**src/rtl/seq_pkg.sv**
```systemverilog
// Shared types and constants for the step-sequence run controller.
// Index width is fixed by the 8-state generator.
package seq_pkg;

  localparam int SEQ_LEN = 8;
  localparam int IDX_W   = 3;

  typedef enum logic [2:0] {
    IDLE   = 3'd0,
    CLEAR  = 3'd1,
    RUN    = 3'd2,
    PAUSE  = 3'd3,
    FINISH = 3'd4
  } state_t;

endpackage

```
**src/rtl/seq_dwell_cnt.sv**
```systemverilog
// Loadable dwell down-counter: reloads on zero while running,
// holds its value while not running.
module seq_dwell_cnt #(
  parameter int DWELL_W = 8
) (
  input  logic               clk,
  input  logic               rst,
  input  logic               load,
  input  logic [DWELL_W-1:0] load_val,
  input  logic               run,
  input  logic [DWELL_W-1:0] reload_val,
  output logic               zero
);

  logic [DWELL_W-1:0] cnt_q;

  always_ff @(posedge clk or negedge rst) begin
    if (!rst) begin
      cnt_q <= '0;
    end else if (load) begin
      cnt_q <= load_val;
    end else if (run) begin
      if (cnt_q == '0) cnt_q <= reload_val;
      else             cnt_q <= cnt_q - DWELL_W'(1);
    end
  end

  assign zero = (cnt_q == '0);

endmodule

```
**src/rtl/seq_step_ctrl.sv**
```systemverilog
// Run controller for the 8-state step-sequence generator:
// clear/advance pulses, dwell timing, loop counting, pause/step.
module seq_step_ctrl
  import seq_pkg::*;
#(
  parameter int DWELL_W = 8,
  parameter int LOOP_W  = 4
) (
  input  logic               clk,
  input  logic               rst,
  input  logic               start,
  input  logic               stop,
  input  logic               step_req,
  input  logic [DWELL_W-1:0] dwell,
  input  logic [LOOP_W-1:0]  loops,
  output logic               seq_clr,
  output logic               seq_en,
  output logic [IDX_W-1:0]   pos,
  output logic [LOOP_W-1:0]  loop_cnt,
  output logic               busy,
  output logic               done
);

  localparam logic [IDX_W-1:0] LAST = IDX_W'(SEQ_LEN - 1);

  state_t             state_q, state_d;
  logic [DWELL_W-1:0] dwell_q;
  logic [LOOP_W-1:0]  loops_q;
  logic [LOOP_W-1:0]  loop_next;
  logic               step_q;
  logic               cnt_zero;
  logic               wrap;
  logic               last_loop;

  seq_dwell_cnt #(.DWELL_W(DWELL_W)) u_cnt (
    .clk        (clk),
    .rst        (rst),
    .load       (state_q == CLEAR),
    .load_val   (dwell),
    .run        (state_q == RUN),
    .reload_val (dwell_q),
    .zero       (cnt_zero)
  );

  assign seq_en = (state_q == RUN && cnt_zero)
               || (state_q == PAUSE && step_q);
  assign seq_clr = (state_q == CLEAR);
  assign done    = (state_q == FINISH);
  assign busy    = (state_q == CLEAR)
                || (state_q == RUN)
                || (state_q == PAUSE);

  assign wrap      = seq_en && (pos == LAST);
  assign loop_next = (&loop_cnt) ? loop_cnt
                                 : loop_cnt + LOOP_W'(1);
  assign last_loop = wrap && (loops_q != '0)
                  && (loop_next == loops_q);

  always_comb begin
    state_d = state_q;
    unique case (state_q)
      IDLE:   if (start) state_d = CLEAR;
      CLEAR:  state_d = RUN;
      RUN: begin
        if (last_loop) state_d = FINISH;
        else if (stop) state_d = PAUSE;
      end
      PAUSE: begin
        if (last_loop)  state_d = FINISH;
        else if (stop)  state_d = IDLE;
        else if (start) state_d = RUN;
      end
      FINISH: state_d = IDLE;
      default: state_d = IDLE;
    endcase
  end

  always_ff @(posedge clk or negedge rst) begin
    if (!rst) state_q <= IDLE;
    else      state_q <= state_d;
  end

  // Flag self-clears after its pulse, so a held request steps every 2 cycles
  always_ff @(posedge clk or negedge rst) begin
    if (!rst) begin
      step_q <= 1'b0;
    end else if (state_q != PAUSE || step_q) begin
      step_q <= 1'b0;
    end else if (step_req && !stop && !start) begin
      step_q <= 1'b1;
    end
  end

  always_ff @(posedge clk or negedge rst) begin
    if (!rst) begin
      dwell_q <= '0;
      loops_q <= '0;
    end else if (state_q == CLEAR) begin
      dwell_q <= dwell;
      loops_q <= loops;
    end
  end

  always_ff @(posedge clk or negedge rst) begin
    if (!rst) begin
      pos      <= '0;
      loop_cnt <= '0;
    end else if (state_q == CLEAR) begin
      pos      <= '0;
      loop_cnt <= '0;
    end else if (seq_en) begin
      pos <= wrap ? '0 : pos + IDX_W'(1);
      if (wrap) loop_cnt <= loop_next;
    end
  end

endmodule

```
**config.mk**
```make
export PLATFORM = ihp-sg13g2
export DESIGN_NAME = seq_step_ctrl
export DESIGN_NICKNAME = d
export VERILOG_FILES = /design/src/rtl/seq_pkg.sv /design/src/rtl/seq_dwell_cnt.sv /design/src/rtl/seq_step_ctrl.sv
export SDC_FILE = /design/constraint.sdc
export NUM_CORES = 1
export LEC_CHECK = 0
export ABC_AREA = 1
export ABC_CLOCK_PERIOD_IN_PS = 1600
export BUFFER_PORTS_ARGS = -buffer_cell sg13g2_buf_2
export CAP_MARGIN = 20
export CORE_UTILIZATION = 50
export CTS_BUF_LIST = sg13g2_buf_4
export CTS_CLUSTER_DIAMETER = 120
export CTS_CLUSTER_SIZE = 4
export DETAILED_ROUTE_END_ITERATION = 16
export PLACE_DENSITY = 0.72
export SETUP_SLACK_MARGIN = 0.05
export SYNTH_ARGS = -nofsm -noshare
export SYNTH_HDL_FRONTEND = slang
export SYNTH_SLANG_ARGS = --single-unit
```
**constraint.sdc**
```tcl
create_clock -name clk -period 1.6 [get_ports clk]
set_input_delay 0.48 -clock clk [delete_from_list [all_inputs] [get_ports clk]]
set_output_delay 0.48 -clock clk [all_outputs]
set_load 0.05 [all_outputs]
```
==> impl_metrics.py, run 1 <==
metrics = {
    "run_status": {
        "status": "complete, no violations",
    },
    "routing": {
        "drt_iter0_drc": 82,
        "viasPerCell": 5.80,
        "dr.pass1.iters": 4,
        "drc": 0,
        "ant_nets": 0,
        "vias": 1462,
        "wl_per_cell_um": 21.2,
        "wl_metal3_um": 2170,
        "wl_um": 5330,
        "metal4WireLength_um": 164,
        "wl_metal2_um": 2990,
    },
    "setup_path": {
        "path_cells": "nor3_2 > nand3_1 > nor4_2 > nand2_2 > nand2_2 > buf_8",
        "endpoint_kind": "primary output",
        "reg2reg_depth": 13,
        "cp_slowest_cell": "dfrbpq_2",
        "crit_path_frequent_cell": "nand2_2",
        "cp-start-kind": "flop",
        "critical_path_class": "flop to primary output",
        "r2r_slack_ns": 0.26,
        "critical_path.max_stage_delay_ns": 0.20,
        "r2r_end": "state_q[0]$_DFFE_PN0P_",
        "r2r_start": "loop_cnt[0]$_DFFE_PN0P_",
        "cp_data_required_time_ns": 1.12,
        "critPathBufInv": 1,
        "arrival_ns": 1.03,
        "cp_top_family": "simple AND/OR/NAND/NOR gates",
        "path_max_fanout": 4,
    },
    "sta": {
        "whs_ns": 0.301,
        "rsz0062_at_grt": "yes",
        "hold_viol": 0,
        "clock.fmax_ghz": 0.661,
        "setup_viol": 0,
        "maxSlewHeadroom": 0.902,
        "fin_crit_ns": 1.51,
        "fin_ws_ns": 0.0862,
        "slew_violations": 0,
        "finalCritPeriodShare": 0.946,
        "finClkSkew_ns": 0.00482,
        "drv_fanout": 0,
        "fin_setup_tns_ns": 0,
        "worstMarginPinSlew_ns": 0.246,
    },
    "yosys": {
        "synth-simple-area-share": 0.267,
        "ys_seq_area_frac": 0.516,
        "synth_compound_area_frac": 0.113,
        "synth_cell_types": 21,
        "syn_nets": 215,
        "syn-instance-count": 198,
        "synthesis.area_mm2": 0.00294,
        "syn_area_per_cell_um2": 14.9,
        "synth-xor-area-share": 0.0394,
        "synth_warnings": 1,
        "muxShareOfSynthArea": 0,
        "ys_seq_elements": 31,
        "synth_comb_area_leader": "simple AND/OR/NAND/NOR gates",
    },
    "power": {
        "power_density_mw_per_mm2": 792,
        "leakagePower_nw": 142,
        "p_sw_frac": 0.291,
        "fin_total_pwr_mw": 2.77,
        "combinationalPowerShare": 0.297,
        "p_sw_mw": 0.805,
        "ir_worst_vdd_v": 0.00631,
        "seq_power_share": 0.563,
        "internal_power_mw": 1.96,
        "p_clk_frac": 0.140,
    },
    "global_route": {
        "antenna_found_initial": 0,
        "grt_pass1_wl_um": 8600,
        "grt_max_degree": 9,
        "grt_pass1_vias": 1463,
        "track_usage": 0.0635,
        "grt_overflow": 0,
    },
    "die": {
        "core_mm2": 0.00548,
        "io_pins": 28,
        "start_util": 0.537,
        "dieArea_mm2": 0.0125,
        "row_count": 19,
        "taps": 0,
        "die_x_um": 112,
        "die_y_um": 112,
    },
    "cells_and_area": {
        "drive_gt1_frac": 0.214,
        "fillers": 286,
        "syn_to_final_growth_pct": 18.6,
        "stdcell_count": 252,
        "regArea_mm2": 0.00153,
        "nets": 270,
        "multiInputGateArea_mm2": 0.00126,
        "fin_area_mm2": 0.00349,
        "final_util": 0.637,
        "antenna_cells": 0,
    },
    "clock_tree": {
        "clk-insertion-delay-late_ns": 0.22,
        "cts_tree": "done",
        "cts_buffer_depth": 2,
        "cts_max_level": 3,
        "cts_buffers": 9,
        "ctsRootBufferMaster": "buf_4",
        "clock_sinks": 31,
        "cts_hold_buf": 0,
        "clk_pin_slew_worst_paths_ns": 0.04,
    },
    "placed_design": {
        "dp_slack_ns": 0.146,
        "dpl_cell_area_mm2": 0.00326,
        "gp_congestion": 0.470,
        "port-buffer-count": 27,
        "placed_cells": 235,
        "dp_hpwl_um": 4010,
    },
    "min_path": {
        "hold_path_depth": 2,
        "hp-class": "flop to flop",
        "hold_start": "dwell_q[0]$_DFFE_PN0P_",
        "hold_path_end": "dwell_q[0]$_DFFE_PN0P_",
    },
    "flow_run": {
        "maxCapViolations": 0,
    },
}
worst reg2reg max path, stage by stage (launching register included):
cell,delay (ns)
dfrbpq_2,0.22
nand2_2,0.11
nor2b_1,0.10
nand2_2,0.09
nand2_1,0.07
xnor2_1,0.07
nor2_1,0.06
nor2b_1,0.13
nand2_2,0.09
nand3_1,0.08
nand2_2,0.06
nand2_1,0.04
nand3_1,0.07
nand2_1,0.04
sequential cells by signal, summed over array words and instances, names as in the netlist:
register	flops
u_cnt.cnt_q	8
step_q	1
loop_cnt	4
state_q	3
loops_q	4
dwell_q	8
pos	3
synthesized netlist by cell type:
master    number  area [um2]
a21o_1         2        25.4
a21oi_1       10        90.7
a22oi_1        4        43.4
and3_1         1        12.7
buf_1          3        21.8
dfrbpq_1      31        1520
inv_1         30         163
inv_2          1        7.26
nand2_1       36         261
nand2_2        5        54.4
nand2b_1       1        9.07
nand3_1       18         163
nand3b_1       1        12.7
nand4_1        1        10.9
nor2_1        10        72.6
nor2b_1        4        36.3
nor3_1         9        81.6
nor3_2         3        49.0
nor4_2         1        21.8
o21ai_1       19         172
xnor2_1        8         116
cells by family after synthesis:
group,after synthesis
flip-flops,31
AND/OR/NAND/NOR,90
XOR/XNOR,8
buffers and inverters,34
AO/OA/AOI/OAI,35
layout make-up:
| cell class | count | share of cell area |
|---|---|---|
| clock buffers | 9 | 0.0374 |
| clock inverters | 1 | 0.00156 |
| inverters | 31 | 0.0488 |
| multi-input cells | 133 | 0.359 |
| flip-flops and latches | 31 | 0.437 |
| repair buffers | 47 | 0.116 |
layer usage:
layer   track usage  up-vias  part of all wire
Metal1            -      781                 -
Metal2        0.169      650              0.56
Metal3       0.0931       31              0.41
Metal4      0.00154        0             0.031
Metal5            0        -                 0
what timing repair did:
| item | in CTS | in global routing |
|---|---|---|
| endpoints found under the setup margin | 2 | 2 |
| gates resized for setup | 6 | 4 |
| pin swaps | 3 | 5 |
| setup buffers | 1 | 6 |
how the worst max path moves through the flow:
stage / depth (start not counted) / endpoint / slack (ns) / from
floorplan: 14 / state_q[0]$_DFFE_PN0P_ / 0.15 / loop_cnt[0]$_DFFE_PN0P_
global placement: 6 / seq_en / 0.19 / u_cnt.cnt_q[0]$_DFFE_PN0P_
detailed placement: 13 / state_q[0]$_DFFE_PN0P_ / 0.15 / loop_cnt[0]$_DFFE_PN0P_
CTS: 6 / seq_en / 0.01 / u_cnt.cnt_q[1]$_DFFE_PN0P_
global route: 6 / seq_en / -0.02 / u_cnt.cnt_q[1]$_DFFE_PN0P_
finish: 6 / seq_en / 0.09 / u_cnt.cnt_q[1]$_DFFE_PN0P_
power groups by stage:
stage | Clock (mW) | Sequential (mW) | Combinational [mW]
2_1_floorplan | 0 | 1.54 | 0.566
3_3_place_gp | 0 | 1.55 | 0.749
3_5_place_dp | 0 | 1.57 | 0.778
4_1_cts | 0.396 | 1.56 | 0.792
5_1_grt | 0.433 | 1.58 | 0.933
6_report | 0.386 | 1.56 | 0.823
layout by cell type, fill, tap and decap left out:
| master | n |
|---|---|
| buf_4 | 9 |
| nand2b_1 | 1 |
| nand4_1 | 1 |
| nor3_1 | 7 |
| a21o_1 | 2 |
| inv_2 | 1 |
| nand2_2 | 7 |
| nand3b_1 | 1 |
| buf_8 | 1 |
| nor2b_1 | 4 |
| nand3_1 | 18 |
| a22oi_1 | 4 |
| xnor2_1 | 8 |
| and3_1 | 1 |
| dfrbpq_1 | 27 |
| buf_1 | 20 |
| buf_2 | 26 |
| o21ai_1 | 19 |
| nor3_2 | 5 |
| nor2_1 | 10 |
| dfrbpq_2 | 4 |
| nand2_1 | 34 |
| nor4_2 | 1 |
| a21oi_1 | 10 |
| inv_1 | 31 |
Power figures use the tool's default switching activity.
==> run 2: changes to the inputs <==
Settings changed: BUFFER_PORTS_ARGS -buffer_cell sg13g2_buf_2 to -buffer_cell sg13g2_buf_4.
==> impl_metrics.py, run 2 (synthesis results as in run 1) <==
metrics = {
    "routing": {
        "drc": 0,
        "wl_metal3_um": 2210,
        "drt_iter0_drc": 81,
        "ant_nets": 0,
        "vias": 1483,
        "wl_per_cell_um": 20.7,
        "wl_um": 5320,
        "top_layer": "Metal5",
        "viasPerCell": 5.77,
        "metal4WireLength_um": 177,
        "wl_metal2_um": 2930,
        "dr.pass1.iters": 4,
    },
    "placed_design": {
        "dp_slack_ns": 0.151,
        "port-buffer-count": 27,
        "gp_congestion": 0.469,
        "dp_hpwl_um": 4080,
    },
    "sta": {
        "fin_setup_tns_ns": 0,
        "setup_viol": 0,
        "clock.fmax_ghz": 0.642,
        "fin_ws_ns": 0.0415,
        "maxSlewHeadroom": 0.905,
        "hold_viol": 0,
        "finalCritPeriodShare": 0.974,
        "drv_fanout": 0,
        "rsz0062_at_grt": "yes",
        "slew_violations": 0,
        "worstMarginPinSlew_ns": 0.237,
        "finClkSkew_ns": 0.00384,
        "whs_ns": 0.300,
        "fin_crit_ns": 1.56,
    },
    "die": {
        "io_pins": 28,
        "dieArea_mm2": 0.0125,
        "taps": 0,
        "core_mm2": 0.00548,
        "start_util": 0.537,
        "die_x_um": 112,
        "row_count": 19,
        "die_y_um": 112,
    },
    "power": {
        "internal_power_mw": 1.99,
        "ir_worst_vdd_v": 0.00684,
        "p_clk_frac": 0.139,
        "combinationalPowerShare": 0.304,
        "p_sw_frac": 0.286,
        "leakagePower_nw": 134,
        "power_density_mw_per_mm2": 759,
        "seq_power_share": 0.558,
        "p_sw_mw": 0.799,
    },
    "setup_path": {
        "reg2reg_depth": 12,
        "r2r_slack_ns": 0.16,
        "cp-start-kind": "flop",
        "critical_path_class": "flop to primary output",
        "endpoint_kind": "primary output",
        "path_max_fanout": 4,
        "cp_data_required_time_ns": 1.12,
        "r2r_start": "u_cnt.cnt_q[1]$_DFFE_PN0P_",
        "critPathLaunch": "u_cnt.cnt_q[1]$_DFFE_PN0P_",
        "arrival_ns": 1.08,
        "r2r_end": "u_cnt.cnt_q[0]$_DFFE_PN0P_",
    },
    "cells_and_area": {
        "final_cell_mix": "buf_4, nand2_1, inv_1, dfrbpq_1, buf_1",
        "syn_to_final_growth_pct": 24.7,
        "largestRegisters": "dwell_q (8), u_cnt.cnt_q (8)",
        "final_common_cell": "buf_4",
        "regArea_mm2": 0.00152,
        "antenna_cells": 0,
        "final_util": 0.670,
        "nets": 275,
        "fillers": 282,
        "multiInputGateArea_mm2": 0.00125,
        "drive_gt1_frac": 0.210,
    },
    "global_route": {
        "grt_pass1_vias": 1448,
        "grt_pass1_wl_um": 8680,
        "grt_overflow": 0,
        "antenna_found_initial": 0,
        "grt_max_degree": 9,
        "track_usage": 0.0640,
    },
    "clock_tree": {
        "ctsRootBufferMaster": "buf_4",
        "clk-insertion-delay-late_ns": 0.22,
        "cts_max_level": 3,
        "cts_buffers": 9,
        "cts_tree": "done",
        "clk_pin_slew_worst_paths_ns": 0.04,
        "cts_buffer_depth": 2,
        "clock_sinks": 31,
    },
    "min_path": {
        "hold_path_depth": 2,
        "hold_start": "dwell_q[2]$_DFFE_PN0P_",
        "hp-class": "flop to flop",
        "hold_path_end": "dwell_q[2]$_DFFE_PN0P_",
    },
    "run_status": {
        "status": "complete, no violations",
    },
    "flow_run": {
        "maxCapViolations": 0,
    },
}
-- run 2: cell count changes in the layout (fill, tap and decap cells not counted), sizes merged --
cell  previous run  this run
buf             56        61
-- run 2: stage by stage --
step | instance area [um2] | instances | power, mW
2_1_floorplan | 2940 | 198 | 2.11
3_3_place_gp | 3430 | 237 | 2.34
3_5_place_dp | 3430 | 237 | 2.38
4_1_cts | 3640 | 254 | 2.78
5_1_grt | 3670 | 257 | 2.96
6_report | 3670 | 257 | 2.79
-- run 2: timing repair --
item	4_1_cts	5_1_grt
gates resized for setup	4	3
setup buffers	8	4
setup endpoints to repair	2	6
hold buffers	0	0
pin swaps	4	3
-- run 2: worst max-delay path, cell delays in order, from the launching register on --
cell and delay (ns):
dfrbpq_2 0.20, nor3_2 0.11, nand3_1 0.13, nor4_2 0.12
buf_1 0.11, nand2_2 0.05, nand2_2 0.05, buf_8 0.09
-- run 2: cell type report --
| cell class | instances | area share |
|---|---|---|
| clock buffers | 9 | 0.0356 |
| clock inverters | 1 | 0.00148 |
| inverters | 31 | 0.0464 |
| multi-input cells | 133 | 0.340 |
| flip-flops and latches | 31 | 0.415 |
| repair buffers | 52 | 0.161 |
-- run 2: metal layers --
metal / GRT usage / vias up
Metal2: 0.175 / 652
Metal1: - / 791
Metal3: 0.0917 / 38
Metal4: 0 / 2
Metal5: 0 / -
-- run 2: worst max path at each step --
stage                                  end  slack, ns
CTS                                 seq_en       0.04
global route                        seq_en      -0.03
finish                              seq_en       0.04
global placement    state_q[0]$_DFFE_PN0P_       0.18
floorplan           state_q[0]$_DFFE_PN0P_       0.15
detailed placement  state_q[0]$_DFFE_PN0P_       0.15
-- run 2: power groups by stage --
stage	Clock, mW	Sequential [mW]	Combinational [mW]
after CTS	0.397	1.56	0.823
after detailed placement	0	1.57	0.813
after global placement	0	1.56	0.781
final	0.386	1.55	0.848
after global routing	0.435	1.57	0.949
after floorplan	0	1.54	0.566
==> run 3: changes to the inputs <==
Settings changed: CTS_BUF_LIST sg13g2_buf_4 to sg13g2_buf_16, SYNTH_HIERARCHICAL set to 1.
==> impl_metrics.py, run 3 <==
metrics = {
    "setup_path": {
        "cp_slowest_cell": "dfrbpq_2",
        "path_max_fanout": 2,
        "critical_path_class": "flop to primary output",
        "critical_path.max_stage_delay_ns": 0.18,
        "crit_path_frequent_cell": "nand2_2",
        "cp-start-kind": "flop",
        "cp.depth": 9,
        "r2r_start": "u_cnt/cnt_q[0]$_DFFE_PN0P_",
        "critPathCapture": "seq_en",
        "r2r_slack_ns": -0.07,
        "endpoint_kind": "primary output",
        "path_cells": "nor2_2 > nand4_1 > nor3_2 > buf_2 > nand2_2 > inv_2 > nand2_2 > o21ai_1 > buf_4",
        "critPathLaunch": "u_cnt/cnt_q[0]$_DFFE_PN0P_",
        "r2r_end": "u_cnt/cnt_q[7]$_DFFE_PN0P_",
        "cp_data_required_time_ns": 1.12,
        "arrival_ns": 1.20,
        "critPathBufInv": 3,
        "cp_top_family": "simple AND/OR/NAND/NOR gates",
        "reg2reg_depth": 18,
    },
    "power": {
        "internal_power_mw": 2.77,
        "leakagePower_nw": 143,
        "power_density_mw_per_mm2": 919,
        "seq_power_share": 0.425,
        "ir_worst_vdd_v": 0.00834,
        "p_sw_mw": 1.02,
        "p_sw_frac": 0.269,
        "combinationalPowerShare": 0.286,
        "p_clk_frac": 0.289,
    },
    "die": {
        "dieArea_mm2": 0.0127,
        "die_y_um": 113,
        "die_x_um": 113,
        "taps": 0,
        "core_mm2": 0.00584,
        "io_pins": 28,
        "row_count": 20,
        "start_util": 0.515,
    },
    "routing": {
        "wl_per_cell_um": 22.9,
        "dr.pass1.iters": 4,
        "ant_nets": 0,
        "vias": 1593,
        "metal4WireLength_um": 296,
        "drc": 0,
        "wl_metal2_um": 3280,
        "wl_metal3_um": 2600,
        "drt_iter0_drc": 86,
        "viasPerCell": 5.90,
        "wl_um": 6180,
    },
    "global_route": {
        "grt_pass1_vias": 1591,
        "grt_pass1_wl_um": 9650,
        "grt_overflow": 0,
        "grt_max_degree": 9,
        "antenna_found_initial": 0,
        "track_usage": 0.0715,
    },
    "sta": {
        "maxSlewHeadroom": 0.855,
        "finClkSkew_ns": 0.00269,
        "rsz0062_at_grt": "yes",
        "fin_ws_ns": -0.0756,
        "hold_viol": 0,
        "fin_crit_ns": 1.68,
        "slew_violations": 0,
        "clock.fmax_ghz": 0.597,
        "finalCritPeriodShare": 1.05,
        "worstMarginPinSlew_ns": 0.364,
        "fin_setup_tns_ns": -0.183,
        "drv_fanout": 0,
        "whs_ns": 0.314,
        "setup_viol": 3,
    },
    "clock_tree": {
        "cts_buffer_depth": 2,
        "cts_tree": "done",
        "cts_max_level": 3,
        "clk_pin_slew_worst_paths_ns": 0.02,
        "cts_buffers": 9,
        "ctsRootBufferMaster": "buf_16",
        "clk-insertion-delay-late_ns": 0.16,
        "clock_sinks": 31,
    },
    "yosys": {
        "ys_seq_elements": 31,
        "synthesis.area_mm2": 0.00301,
        "synth_top_area_share": 0.505,
        "synth_top_cell_by_area": "dfrbpq_1",
        "ys_seq_area_frac": 0.505,
        "synth_cell_types": 26,
        "yosysMostFrequentCell": "nand2_1",
        "syn_area_per_cell_um2": 15.3,
        "synth_warnings": 4,
        "syn-instance-count": 197,
        "synthTopCellsByCount": "nand2_1, dfrbpq_1, inv_1",
        "yosys-top-cells-area": "dfrbpq_1, nand2_1, o21ai_1",
        "syn_nets": 214,
        "synth_top_flop_cell": "dfrbpq_1",
    },
    "min_path": {
        "hp-class": "flop to flop",
        "hold_start": "step_q$_DFFE_PN0P_",
    },
    "run_status": {
        "violations": "setup timing",
        "status": "finished with violations",
    },
    "placed_design": {
        "gp_congestion": 0.467,
        "port-buffer-count": 27,
        "dp_hpwl_um": 4030,
    },
    "cells_and_area": {
        "final_cell_mix": "nand2_1, buf_1, buf_4, dfrbpq_1, inv_1",
        "antenna_cells": 0,
        "final_common_cell": "nand2_1",
        "syn_to_final_growth_pct": 36.7,
        "largestRegisters": "dwell_q (8), u_cnt/cnt_q (8)",
        "drive_gt1_frac": 0.263,
        "nets": 288,
    },
    "flow_run": {
        "maxCapViolations": 0,
    },
}
==> run 3: changes by cell type in the layout (fill, tap and decap cells not counted), sizes merged, moves of 2 or more <==
cell	change
a21o	-2
a22oi	+2
buf	+15
inv	-2
mux2	+8
nand2	+5
nand2b	+2
nand3	-9
nor2	+2
nor3	-5
o21ai	+2
xnor2	-5
==> run 3: worst register-to-register path, stage by stage (launching register included) <==
cell and delay, ns:
dfrbpq_2 0.18, nor2_2 0.06, nand4_1 0.15, nor3_2 0.12, buf_1 0.12, buf_1 0.08, buf_1 0.08, buf_1 0.08
buf_1 0.07, buf_1 0.06, buf_1 0.07, buf_2 0.07, buf_2 0.07, buf_2 0.07, buf_2 0.07, nand3_1 0.06
nand2_1 0.05, nand2_1 0.05, nand2_1 0.04
==> run 3: worst min path at each step <==
stage               slack (ns)                          to  cells after the start
floorplan                 0.28  u_cnt/cnt_q[7]$_DFFE_PN0P_                      2
global placement          0.30  u_cnt/cnt_q[7]$_DFFE_PN0P_                      2
detailed placement        0.31          pos[2]$_DFFE_PN0P_                      2
CTS                       0.31          step_q$_DFFE_PN0P_                      2
global route              0.32      dwell_q[2]$_DFFE_PN0P_                      1
finish                    0.31          step_q$_DFFE_PN0P_                      2
==> run 3: power by group through the flow <==
stage,clock network [mW],logic [mW],registers (mW)
final,1.09,1.08,1.61
after global routing,1.15,1.18,1.63
after CTS,1.10,1.02,1.60
after detailed placement,0,0.913,1.60
after global placement,0,0.890,1.59
after floorplan,0,0.713,1.57
==> run 3: area by class of cell <==
type / count / area (um2)
Clock buffer: 9 / 408
Clock inverter: 1 / 5.44
Fill cell: 270 / 1730
Inverter: 29 / 176
Multi-Input combinational cell: 133 / 1280
Sequential cell: 31 / 1530
Timing Repair Buffer: 67 / 713
==> run 3: through the flow <==
stage / setup slack (ns) / utilization / area [um2] / instances / total power [mW]
finish: -0.0756 / 0.704 / 4110 / 270 / 3.78
global route: -0.152 / 0.704 / 4110 / 270 / 3.96
floorplan: -0.0638 / - / 3010 / 197 / 2.29
global placement: 0.0942 / 0.588 / 3440 / 231 / 2.48
detailed placement: 0.0336 / 0.588 / 3440 / 231 / 2.51
CTS: -0.000767 / 0.695 / 4060 / 269 / 3.73
==> run 3: cells by family (layout without fill, tap and decap cells) <==
logic type / after synthesis / after routing / share of synthesized area
AOI/OAI and AO/OA: 36 / 36 / 0.112
xor gates and xnor gates: 3 / 3 / 0.0145
buffers and inverters: 33 / 106 / 0.0718
muxes: 8 / 8 / 0.0483
and+or+nand+nor: 86 / 86 / 0.249
DFF: 31 / 31 / 0.505
==> run 3: repair_timing <==
item | in CTS | in global routing
setup buffers | 28 | 7
hold buffers | 0 | 0
setup endpoints to repair | 2 | 11
gates resized for setup | 5 | 13
pin swaps | 6 | 9
==> run 3: layer usage <==
metal,track usage,vias up,part of all wire
Metal5,0,-,0
Metal4,0.00306,0,0.048
Metal3,0.113,56,0.42
Metal2,0.178,723,0.53
Metal1,-,814,-
